### src/rtl/vecsum_ctrl.sv
// vecsum_ctrl: sums a vector delivered as Chunks beats of Elements signed
// operands. Each accepted beat goes straight to an external pipelined adder
// tree with a fixed Latency. The tree's per-beat sums are accumulated as they
// come back. A tag shift register marks which tree_out cycles carry real sums.
//
// Optional feature: define VECSUM_SAT_EN so that every accumulation clamps to
// the signed NBitsOut range, and out_sat reports whether any clamp happened
// in the current vector. Without it, accumulation wraps and out_sat is 0.
//
// dbg_state encoding: 0 IDLE, 1 FEED, 2 DRAIN, 3 HOLD.
//
// Handshakes: a transfer happens on a rising edge where valid && ready.
// A source holds valid and its data stable until that transfer happens.
// in_ready depends only on state and reset, never on in_valid. out_valid
// and the result do not depend on out_ready.
module vecsum_ctrl #(
  parameter int Elements = 4,
  parameter int NBitsIn  = 8,
  parameter int NBitsOut = 24,
  parameter int Chunks   = 4,
  parameter int Latency  = 3
) (
  input  logic                                 clk_in,
  input  logic                                 rst_in,
  input  logic [Elements-1:0][NBitsIn-1:0]     in_data,
  input  logic                                 in_valid,
  output logic                                 in_ready,
  output logic [Elements-1:0][NBitsIn-1:0]     tree_in,
  input  logic signed [NBitsOut-1:0]           tree_out,
  output logic signed [NBitsOut-1:0]           out_data,
  output logic                                 out_valid,
  input  logic                                 out_ready,
  output logic                                 out_sat,
  output logic [1:0]                           dbg_state
);

  localparam int CntW = $clog2(Chunks + 1);
  localparam logic [CntW-1:0] ChunksC = CntW'(Chunks);

  typedef enum logic [1:0] {
    IDLE  = 2'd0,
    FEED  = 2'd1,
    DRAIN = 2'd2,
    HOLD  = 2'd3
  } state_t;

  state_t                      state_q, state_d;
  logic [Latency-1:0]          tag_q, tag_d;
  logic [CntW-1:0]             cnt_q, cnt_d;
  logic signed [NBitsOut-1:0]  acc_q, acc_d;
  logic                        valid_q, valid_d;
  logic                        accept;
  logic                        tag_exit;
  logic                        others_busy;
  logic signed [NBitsOut-1:0]  acc_sum;
  logic                        clamp;

`ifdef VECSUM_SAT_EN
  localparam logic signed [NBitsOut-1:0] MaxVal = {1'b0, {(NBitsOut-1){1'b1}}};
  localparam logic signed [NBitsOut-1:0] MinVal = {1'b1, {(NBitsOut-1){1'b0}}};
  logic signed [NBitsOut:0]    sum_ext;
  logic                        sat_q, sat_d;
`endif

  // Beat acceptance and the operand path to the adder tree.
  always_comb begin
    in_ready = !rst_in && ((state_q == IDLE) || (state_q == FEED));
    accept   = in_valid && in_ready;
    tree_in  = accept ? in_data : '0;
  end

  // Tag pipeline: a 1 marks the cycle in which tree_out holds a real beat sum.
  always_comb begin
    tag_d    = '0;
    tag_d[0] = accept;
    for (int i = 1; i < Latency; i++) begin
      tag_d[i] = tag_q[i-1];
    end
    tag_exit    = tag_q[Latency-1];
    others_busy = 1'b0;
    for (int i = 0; i < Latency - 1; i++) begin
      others_busy = others_busy | tag_q[i];
    end
  end

  // One accumulation step, either wrapping or clamping to the signed range.
  always_comb begin
`ifdef VECSUM_SAT_EN
    sum_ext = {acc_q[NBitsOut-1], acc_q} + {tree_out[NBitsOut-1], tree_out};
    clamp   = sum_ext[NBitsOut] ^ sum_ext[NBitsOut-1];
    if (clamp) begin
      acc_sum = sum_ext[NBitsOut] ? MinVal : MaxVal;
    end else begin
      acc_sum = sum_ext[NBitsOut-1:0];
    end
`else
    clamp   = 1'b0;
    acc_sum = acc_q + tree_out;
`endif
  end

  // Next-state logic for the FSM, beat counter, accumulator and result flags.
  always_comb begin
    state_d = state_q;
    cnt_d   = cnt_q;
    acc_d   = acc_q;
    valid_d = valid_q;
`ifdef VECSUM_SAT_EN
    sat_d   = sat_q;
`endif
    if (tag_exit) begin
      acc_d = acc_sum;
`ifdef VECSUM_SAT_EN
      sat_d = sat_q | clamp;
`endif
    end
    case (state_q)
      IDLE: begin
        if (accept) begin
          acc_d = '0;
          cnt_d = CntW'(1);
`ifdef VECSUM_SAT_EN
          sat_d = 1'b0;
`endif
          state_d = (Chunks == 1) ? DRAIN : FEED;
        end
      end
      FEED: begin
        if (accept) begin
          cnt_d = cnt_q + 1'b1;
          if (cnt_d == ChunksC) begin
            state_d = DRAIN;
          end
        end
      end
      DRAIN: begin
        // The last tag leaving means its sum is folded in at this same edge.
        if (tag_exit && !others_busy) begin
          state_d = HOLD;
          valid_d = 1'b1;
        end
      end
      HOLD: begin
        if (out_ready) begin
          state_d = IDLE;
          valid_d = 1'b0;
          cnt_d   = '0;
        end
      end
      default: state_d = IDLE;
    endcase
  end

  // All state registers; the async reset also drops every in-flight tag.
  always_ff @(posedge clk_in or posedge rst_in) begin
    if (rst_in) begin
      state_q <= IDLE;
      tag_q   <= '0;
      cnt_q   <= '0;
      acc_q   <= '0;
      valid_q <= 1'b0;
`ifdef VECSUM_SAT_EN
      sat_q   <= 1'b0;
`endif
    end else begin
      state_q <= state_d;
      tag_q   <= tag_d;
      cnt_q   <= cnt_d;
      acc_q   <= acc_d;
      valid_q <= valid_d;
`ifdef VECSUM_SAT_EN
      sat_q   <= sat_d;
`endif
    end
  end

  // Result outputs come straight from registers and only change outside HOLD.
  always_comb begin
    out_data  = acc_q;
    out_valid = valid_q;
    dbg_state = state_q;
`ifdef VECSUM_SAT_EN
    out_sat   = sat_q;
`else
    out_sat   = 1'b0;
`endif
  end

endmodule

### config.mk
export PLATFORM = ihp-sg13g2
export DESIGN_NAME = vecsum_ctrl
export DESIGN_NICKNAME = d
export VERILOG_FILES = /design/src/rtl/vecsum_ctrl.sv
export SDC_FILE = /design/constraint.sdc
export NUM_CORES = 1
export LEC_CHECK = 0
export BUFFER_PORTS_ARGS = -buffer_cell sg13g2_buf_2
export CAP_MARGIN = 20
export CORE_ASPECT_RATIO = 1.25
export CORE_MARGIN = 24
export CORE_UTILIZATION = 45
export CTS_CLUSTER_DIAMETER = 120
export CTS_CLUSTER_SIZE = 5
export DETAILED_ROUTE_END_ITERATION = 16
export PLACE_DENSITY_LB_ADDON = 0.12
export SYNTH_ARGS = -nofsm -noshare
export SYNTH_HDL_FRONTEND = slang
export SYNTH_SLANG_ARGS = --single-unit
export TNS_END_PERCENT = 30
### constraint.sdc
create_clock -name clk_in -period 2.7 [get_ports clk_in]
set_input_delay 0.675 -clock clk_in [delete_from_list [all_inputs] [get_ports clk_in]]
set_output_delay 0.675 -clock clk_in [all_outputs]
set_load 0.02 [all_outputs]
# Yosys cells after proc, flatten, opt, wreduce, memory -nomap -nowiden
# Cells that the tools add are included.
dict set report word_totals {
  ff_bits 33
  input_bits 60
  wordCells 46
}
dict set report classes {
  add_sub_neg 2
  n_eq_ne 9
  n_mux 17
  bitwise_logic 1
  reduce_logical 12
}
# operator count
set op_table {}
lappend op_table {{24-bit 2-to-1 mux} 3}
lappend op_table {{32-bit 2-to-1 mux} 1}
lappend op_table {{24-bit adder} 1}
lappend op_table {{2-bit 2-to-1 mux} 5}
lappend op_table {{3-bit 2-to-1 mux} 3}
lappend op_table {{3-bit one-hot mux with 3 select lines} 1}
lappend op_table {{2-bit inequality test, second input constant} 4}
lappend op_table {{2-bit one-hot mux with 4 select lines} 1}
lappend op_table {{5-bit AND reduction} 1}
lappend op_table {{2-bit == test, second input constant} 2}
lappend op_table {{4-bit AND reduction} 1}
lappend op_table {{3-bit by 1-bit adder with 3-bit output, second input constant} 1}
lappend op_table {{3-bit == test, second input constant} 1}
lappend op_table {{1-bit logical AND} 3}
lappend op_table {{3-bit AND reduction} 1}
lappend op_table {{3-bit nonzero test} 1}
lappend op_table {{2-bit by 1-bit == test with 1-bit output, second input constant} 1}
lappend op_table {{1-bit zero test} 2}
lappend op_table {{2-bit zero test} 1}
lappend op_table {{1-bit 2-to-1 mux} 2}
lappend op_table {{2-bit by 1-bit inequality test with 1-bit output, second input constant} 1}
lappend op_table {{1-bit one-hot mux with 2 select lines} 1}
lappend op_table {{2-bit nonzero test} 1}
lappend op_table {{1-bit logical OR} 1}
lappend op_table {{1-bit OR} 1}

# Longest topological paths before layout
# Gate-level depths: netlist of run 1.
dict set report logic_depth {
  word_depth 6
  depth_mapped 12
}

# Worst setup path before layout of run 1
# No wires, ideal clock.
dict set report synth_path {
  kind {input to register}
  from {input port tree_out[8]}
  to {register acc_q[22], in the netlist out_data[22]}
  setup_ps 134
  arrival_ps 2083
  path_slack_ps 483
  cell_stages 11
  n_path_buf 1
  cell_sequence {buf_8 > and2_2 > or4_1 > or4_1 > nand3b_1 > o21ai_1 > and3_1 > or3_1 > o21ai_1 > mux2_1 > nor4_2}
}
dict set report synth_via {
  elab_chain_len 4
}
# element line_no
set synth_rtl {}
lappend synth_rtl {{from (decl)} 29} ;# input logic signed [NBitsOut-1:0] tree_out,
lappend synth_rtl {{24-bit adder (*)} 98} ;# acc_sum = acc_q + tree_out;
lappend synth_rtl {{24-bit 2-to-1 mux (*)} 111} ;# if (tag_exit) begin
lappend synth_rtl {{24-bit 2-to-1 mux} 119} ;# if (accept) begin
lappend synth_rtl {{24-bit 2-to-1 mux (*)} 117} ;# case (state_q)
lappend synth_rtl {{via acc_d[22]} 50} ;# logic signed [NBitsOut-1:0] acc_q, acc_d;
lappend synth_rtl {{to (signal assigned)} 160} ;# acc_q <= '0;
lappend synth_rtl {{to (signal assigned)} 169} ;# acc_q <= acc_d;
lappend synth_rtl {{to (decl)} 50}
# The timed path passes the listed nets; every way through them passes the cells marked *.
# A chain may end at the register's enable or synchronous reset.

==> results of run 1 <==
==> final cells by class <==
cell class | instances | area share
Tie cell | 1 | 0.001135
Inverter | 17 | 0.01447
Clock buffer | 9 | 0.02043
Timing Repair Buffer | 144 | 0.1978
Clock inverter | 7 | 0.005959
Multi-Input combinational cell | 323 | 0.5074
Sequential cell | 33 | 0.2528
==> cells in the mapped netlist (all sizes together) (5+ instances only) <==
| cell | instances |
|---|---|
| and3 | 9 |
| mux2 | 6 |
| and2 | 49 |
| or3 | 5 |
| or2 | 9 |
| xnor2 | 18 |
| o21ai | 26 |
| a21o | 8 |
| xor2 | 16 |
| dfrbpq | 33 |
| nand3 | 12 |
| nand2b | 10 |
| nand2 | 40 |
| nor3 | 8 |
| a22oi | 8 |
| nor2 | 48 |
| nor4 | 8 |
| inv | 17 |
| a21oi | 24 |
| buf | 24 |
| a221oi | 8 |
==> cell families (layout without fill, tap and decap cells) <==
logic type             count (synthesis)  in the layout  synth area share
AO/OA/AOI/OAI                         74             74            0.1452
XOR/XNOR                              34             34           0.09383
buffers and inverters                 41            177           0.07451
flip-flops                            33             33            0.3074
multiplexers                           6              6           0.02070
other                                  1              1          0.001380
AND/OR/NAND/NOR                      209            209            0.3570
==> flip-flops by register name (all words and copies together) (netlist names) <==
signal / flops
dbg_state: 2
out_data: 24
tag_q: 3
cnt_q: 3
out_valid: 1
==> per-stage QoR <==
step / hold WS, ps / cell area (sq um)
2_1_floorplan: 193.1 / 5260
3_3_place_gp: 196.9 / 6225
3_5_place_dp: 198.5 / 6225
4_1_cts: 202.8 / 6394
5_1_grt: 218.7 / 6394
6_report: 203.4 / 6394
==> where the power goes <==
part           total, W  internal [W]  switching (W)
clock network  0.000260      0.000130       0.000130
registers       0.00113      0.000965       0.000168
logic           0.00125      0.000563       0.000687
==> per-layer routing <==
| metal | global-route usage | share of wire |
|---|---|---|
| Metal2 | 0.1766 | 0.50 |
| Metal3 | 0.1190 | 0.46 |
| Metal4 | 0.001692 | 0.032 |
| Metal5 | 0 | 0.0032 |
==> final timing paths <==
| path | depth (start not counted) | start | endpoint |
|---|---|---|---|
| hold / removal | 0 | tag_q[0] | tag_q[1] |
| min in group asynchronous | 2 | rst_in | out_data[21] |
| hold reg to reg | 0 | tag_q[0] | tag_q[1] |
| setup reg to reg | 10 | out_data[0] | out_data[23] |
| max in group asynchronous | 4 | rst_in | out_data[9] |
| setup / recovery | 8 | rst_in | tree_in[18] |
==> critical path: stages <==
cell	delay [ps]
buf_2	60
nor2_1	70
nand2_1	90
inv_1	130
buf_2	150
buf_1	140
and2_1	120
buf_2	100
==> impl_metrics.py, run 1 <==
metrics = {
    "run_status": {
        "status": "finished clean",
    },
    "detailed_routing": {
        "ant_nets": 0,
        "route.layer.metal2.wl_um": 6476,
        "routed_via_density": 5.627,
        "wl_per_cell_um": 24.18,
        "vias": 3005,
        "drt_pass1_iterations": 4,
        "wl_metal4_um": 418,
        "drt-total-wl_um": 12910,
        "dr_wl_metal3_um": 5974,
        "drc": 0,
        "drtIter0Drc": 250,
    },
    "setup_path": {
        "worstSetupStartpointType": "input pin",
        "worstPathRequired_ps": 2030,
        "worst_ep_arrival_time_ps": 1540,
        "ff2ff_setup_slack_ps": 770,
        "cp_max_fo": 8,
        "critPathKind": "in2out",
        "worst_setup_path_end_kind": "output port",
    },
    "cells_and_area": {
        "final_cell_mix": "buf_2, and2_1, nor2_1",
        "area_growth_pct": 21.56,
        "regArea_sq_mm": 0.001617,
        "finalNonFillerCells": 534,
        "multi_input_area_sq_mm": 0.003244,
        "layout.cells.most_common": "buf_2",
        "finalNetCount": 589,
        "nFillCells": 677,
        "n_antenna_cell": 0,
        "drive_gt1_frac": 0.2622,
        "fin_util": 0.5656,
    },
    "cts": {
        "hold_buffers": 0,
        "cts_root_buffer": "buf_4",
        "cts_setup_buffers": 0,
        "cts-buffers-inserted": 9,
        "cts.sinks": 33,
        "cts.reportedPaths.clkPinSlew_ps": 40,
        "htreeDepth": 3,
        "clk_path_buf_depth": 2,
        "cts_tree": "done",
        "ctsResizeCount": 0,
        "insertion_delay_ps": 230,
    },
    "floorplan": {
        "initial_utilization": 0.4653,
        "io_pins": 121,
        "std_cell_rows": 31,
        "core_sq_mm": 0.01131,
        "die_h_um": 168.9,
        "die_w_um": 144.7,
        "die-area_sq_mm": 0.02444,
        "num_tap_cells": 0,
    },
    "job": {
        "max_cap_violations": 0,
    },
    "synth": {
        "syn_area_per_cell_sq_um": 13.22,
        "synth_nets": 458,
        "ys_ff_latch": 33,
        "ys.flop_type": "dfrbpq_1",
        "netlist.area_leader.share": 0.3074,
        "syn_inst": 398,
        "synth_largest_area_cell": "dfrbpq_1",
        "synthDistinctLibCells": 36,
        "yosysWarnings": 1,
        "ys_seq_area_frac": 0.3074,
        "syn_area_sq_mm": 0.005260,
        "synthTopCellsByArea": "dfrbpq_1, and2_1, nor2_1",
    },
    "placed_design": {
        "placed_cells": 518,
        "dp_hpwl_um": 10780,
        "dp_worst_setup_slack_ps": 227.6,
        "gp_congestion": 0.6117,
        "port_buffers": 119,
    },
    "timing": {
        "setup_viol": 0,
        "drv_fanout": 0,
        "fmax_ghz": 0.4521,
        "fin_skew_ps": 6.095,
        "fin_setup_tns_ps": 0,
        "final_max_slew_viol_count": 0,
        "period_minus_slack_ps": 2212,
        "setup_ws_ps": 488.3,
        "tightestPinTransition_ps": 308.9,
        "rsz0062_at_grt": "no",
        "maxSlewHeadroom": 0.8768,
        "hold_viol": 0,
        "timing.final.crit_share": 0.8192,
    },
    "pwr": {
        "p_total_w": 0.002643,
        "power.leakage_nw": 336.1,
        "p_per_area_mw_per_mm2": 413.3,
        "ir_worst_vdd_uv": 4340,
    },
    "min_path": {
        "holdCritPathClass": "reg2reg",
    },
    "global_routing": {
        "grt_max_degree": 9,
        "grt_pass1_wl_um": 20050,
        "grtUsageTotal": 0.07258,
        "grt_overflow_total": 0,
        "antenna_found_initial": 0,
        "grt_pass1_vias": 3069,
    },
}
Power figures use the tool's default switching activity.
==> inputs of run 2 (changes only) <==
==> constraint.sdc (replaced) <==
create_clock -name clk_in -period 1.9 [get_ports clk_in]
set_input_delay 0.475 -clock clk_in [delete_from_list [all_inputs] [get_ports clk_in]]
set_output_delay 0.475 -clock clk_in [all_outputs]
set_load 0.02 [all_outputs]
==> run 2 against run 1 <==
  * The run now ends with setup timing unresolved
  * First-iteration DRC count down 20%
  * Power up 51%
  * Die area unchanged
  * Wire length is 6.1% higher
  * Global-route usage rose by 0.33 points
  * Final area rose by 11%
  * Critical endpoint is now out_data[22]
  * Highest routed layer unchanged
==> impl_metrics.py, run 2 (synthesized netlist as in run 1, its figures left out) <==
metrics = {
    "setup_path": {
        "r2r_start": "out_data[3]",
        "worst_ep_arrival_time_ps": 2010,
        "worst_setup_path_end_kind": "flip-flop",
        "reg2regPathDepth": 11,
        "cp_max_fo": 3,
        "critPathKind": "in2reg",
        "worstPathRequired_ps": 1990,
        "timing.rr.end": "out_data[22]",
        "worstSetupStartpointType": "input pin",
        "ff2ff_setup_slack_ps": 30,
    },
    "timing": {
        "fmax_ghz": 0.5208,
        "period_minus_slack_ps": 1920,
        "drv_fanout": 0,
        "final_max_slew_viol_count": 0,
        "fin_skew_ps": 8.363,
        "setup_viol": 2,
        "tightestPinTransition_ps": 242.5,
        "hold_viol": 0,
        "timing.final.crit_share": 1.011,
        "maxSlewHeadroom": 0.9033,
        "setup_ws_ps": -20.30,
        "rsz0062_at_grt": "yes",
        "timing.hold.ws_ps": 210.3,
    },
    "cells_and_area": {
        "n_antenna_cell": 0,
        "drive_gt1_frac": 0.2422,
        "final_cell_mix": "buf_2, buf_1, and2_1",
        "finalNetCount": 666,
        "area_growth_pct": 34.74,
        "fin_util": 0.6269,
        "finalNonFillerCells": 611,
        "layout.cells.most_common": "buf_2",
        "largest_reg_flops": 24,
    },
    "detailed_routing": {
        "dr_wl_metal3_um": 6259,
        "routed_via_density": 5.227,
        "route.layer.metal2.wl_um": 7038,
        "drc": 0,
        "drtIter0Drc": 201,
        "top_layer": "Metal5",
        "drt-total-wl_um": 13690,
        "wl_metal4_um": 391,
        "drt_pass1_iterations": 4,
        "ant_nets": 0,
        "vias": 3194,
        "wl_per_cell_um": 22.41,
    },
    "run_status": {
        "status": "complete, but fails checks",
        "violations": "setup timing",
    },
    "cts": {
        "cts_tree": "done",
        "hold_buffers": 0,
        "cts.reportedPaths.clkPinSlew_ps": 40,
        "cts-buffers-inserted": 9,
        "htreeDepth": 3,
        "cts.sinks": 33,
        "clk_path_buf_depth": 2,
        "cts_root_buffer": "buf_4",
        "insertion_delay_ps": 230,
    },
    "min_path": {
        "hold_path_depth": 0,
        "hp-start": "tag_q[1]",
        "hold_end": "tag_q[2]",
        "holdCritPathClass": "reg2reg",
    },
    "job": {
        "max_cap_violations": 0,
    },
    "floorplan": {
        "num_tap_cells": 0,
        "core_sq_mm": 0.01131,
        "initial_utilization": 0.4653,
        "die_h_um": 168.9,
        "std_cell_rows": 31,
        "io_pins": 121,
        "die_w_um": 144.7,
        "die-area_sq_mm": 0.02444,
    },
    "placed_design": {
        "dp_worst_setup_slack_ps": -258.8,
        "gp_congestion": 0.6207,
        "dp_hpwl_um": 11590,
        "port_buffers": 119,
        "placed_cells": 590,
    },
    "global_routing": {
        "grt_pass1_vias": 3295,
        "grt_pass1_wl_um": 21130,
        "grtUsageTotal": 0.07591,
        "antenna_found_initial": 0,
        "grt_overflow_total": 0,
        "grt_max_degree": 9,
    },
    "pwr": {
        "p_per_area_mw_per_mm2": 561.9,
        "power.leakage_nw": 294.9,
        "ir_worst_vdd_uv": 4877,
        "p_total_w": 0.003982,
    },
}
## run 2: report_power, final
group | total [W] | switching, W | internal [W]
Combinational | 0.00203 | 0.00108 | 0.000949
Sequential | 0.00158 | 0.000213 | 0.00137
Clock | 0.000365 | 0.000180 | 0.000184
## run 2: critical path: stages
cell      delay (ps)
buf_2             70
and2_2            90
or4_1            190
or4_1            200
nand3b_1          80
o21ai_1          100
buf_2            100
and3_1           100
or3_1            190
o21ai_1          130
mux2_1           190
nor4_2           110
## run 2: timing repair
action | CTS | global route
endpoints found under the setup margin | 2 | 9
gates resized for setup | 0 | 11
setup buffers | 0 | 5
pin swaps | 3 | 12
## run 2: area by class of cell
type / instances / area (sq um)
fillers: 672 / 4218
multi-input cells: 323 / 3270
repair buffers: 221 / 1932
flip-flops and latches: 33 / 1617
clock buffers: 9 / 130.6
inverters: 17 / 92.53
clock inverters: 7 / 38.10
tie cells: 1 / 7.258
## run 2: worst max path at each step
stage            startpoint      endpoint  slack, ps  cells past startpoint
6_report        tree_out[8]  out_data[22]        -20                     12
5_1_grt         tree_out[6]  out_data[23]       -110                     12
3_5_place_dp    tree_out[6]  out_data[22]       -260                     12
3_3_place_gp    tree_out[6]  out_data[22]       -220                     12
2_1_floorplan  tree_out[12]  out_data[23]        -80                     11
4_1_cts         tree_out[7]  out_data[22]        -10                     12
## run 2: per-stage QoR
step	instance area, sq um	TNS [ps]
floorplan	5271	-152.8
global placement	6762	-1668
detailed placement	6762	-2056
CTS	6931	-11.09
global route	7087	-556.5
finish	7087	-21.10
## run 2: routing by layer
layer,global-route usage,up-vias
Metal2,0.1869,1340
Metal5,0,-
Metal4,0.001128,2
Metal3,0.1232,70
Metal1,-,1782
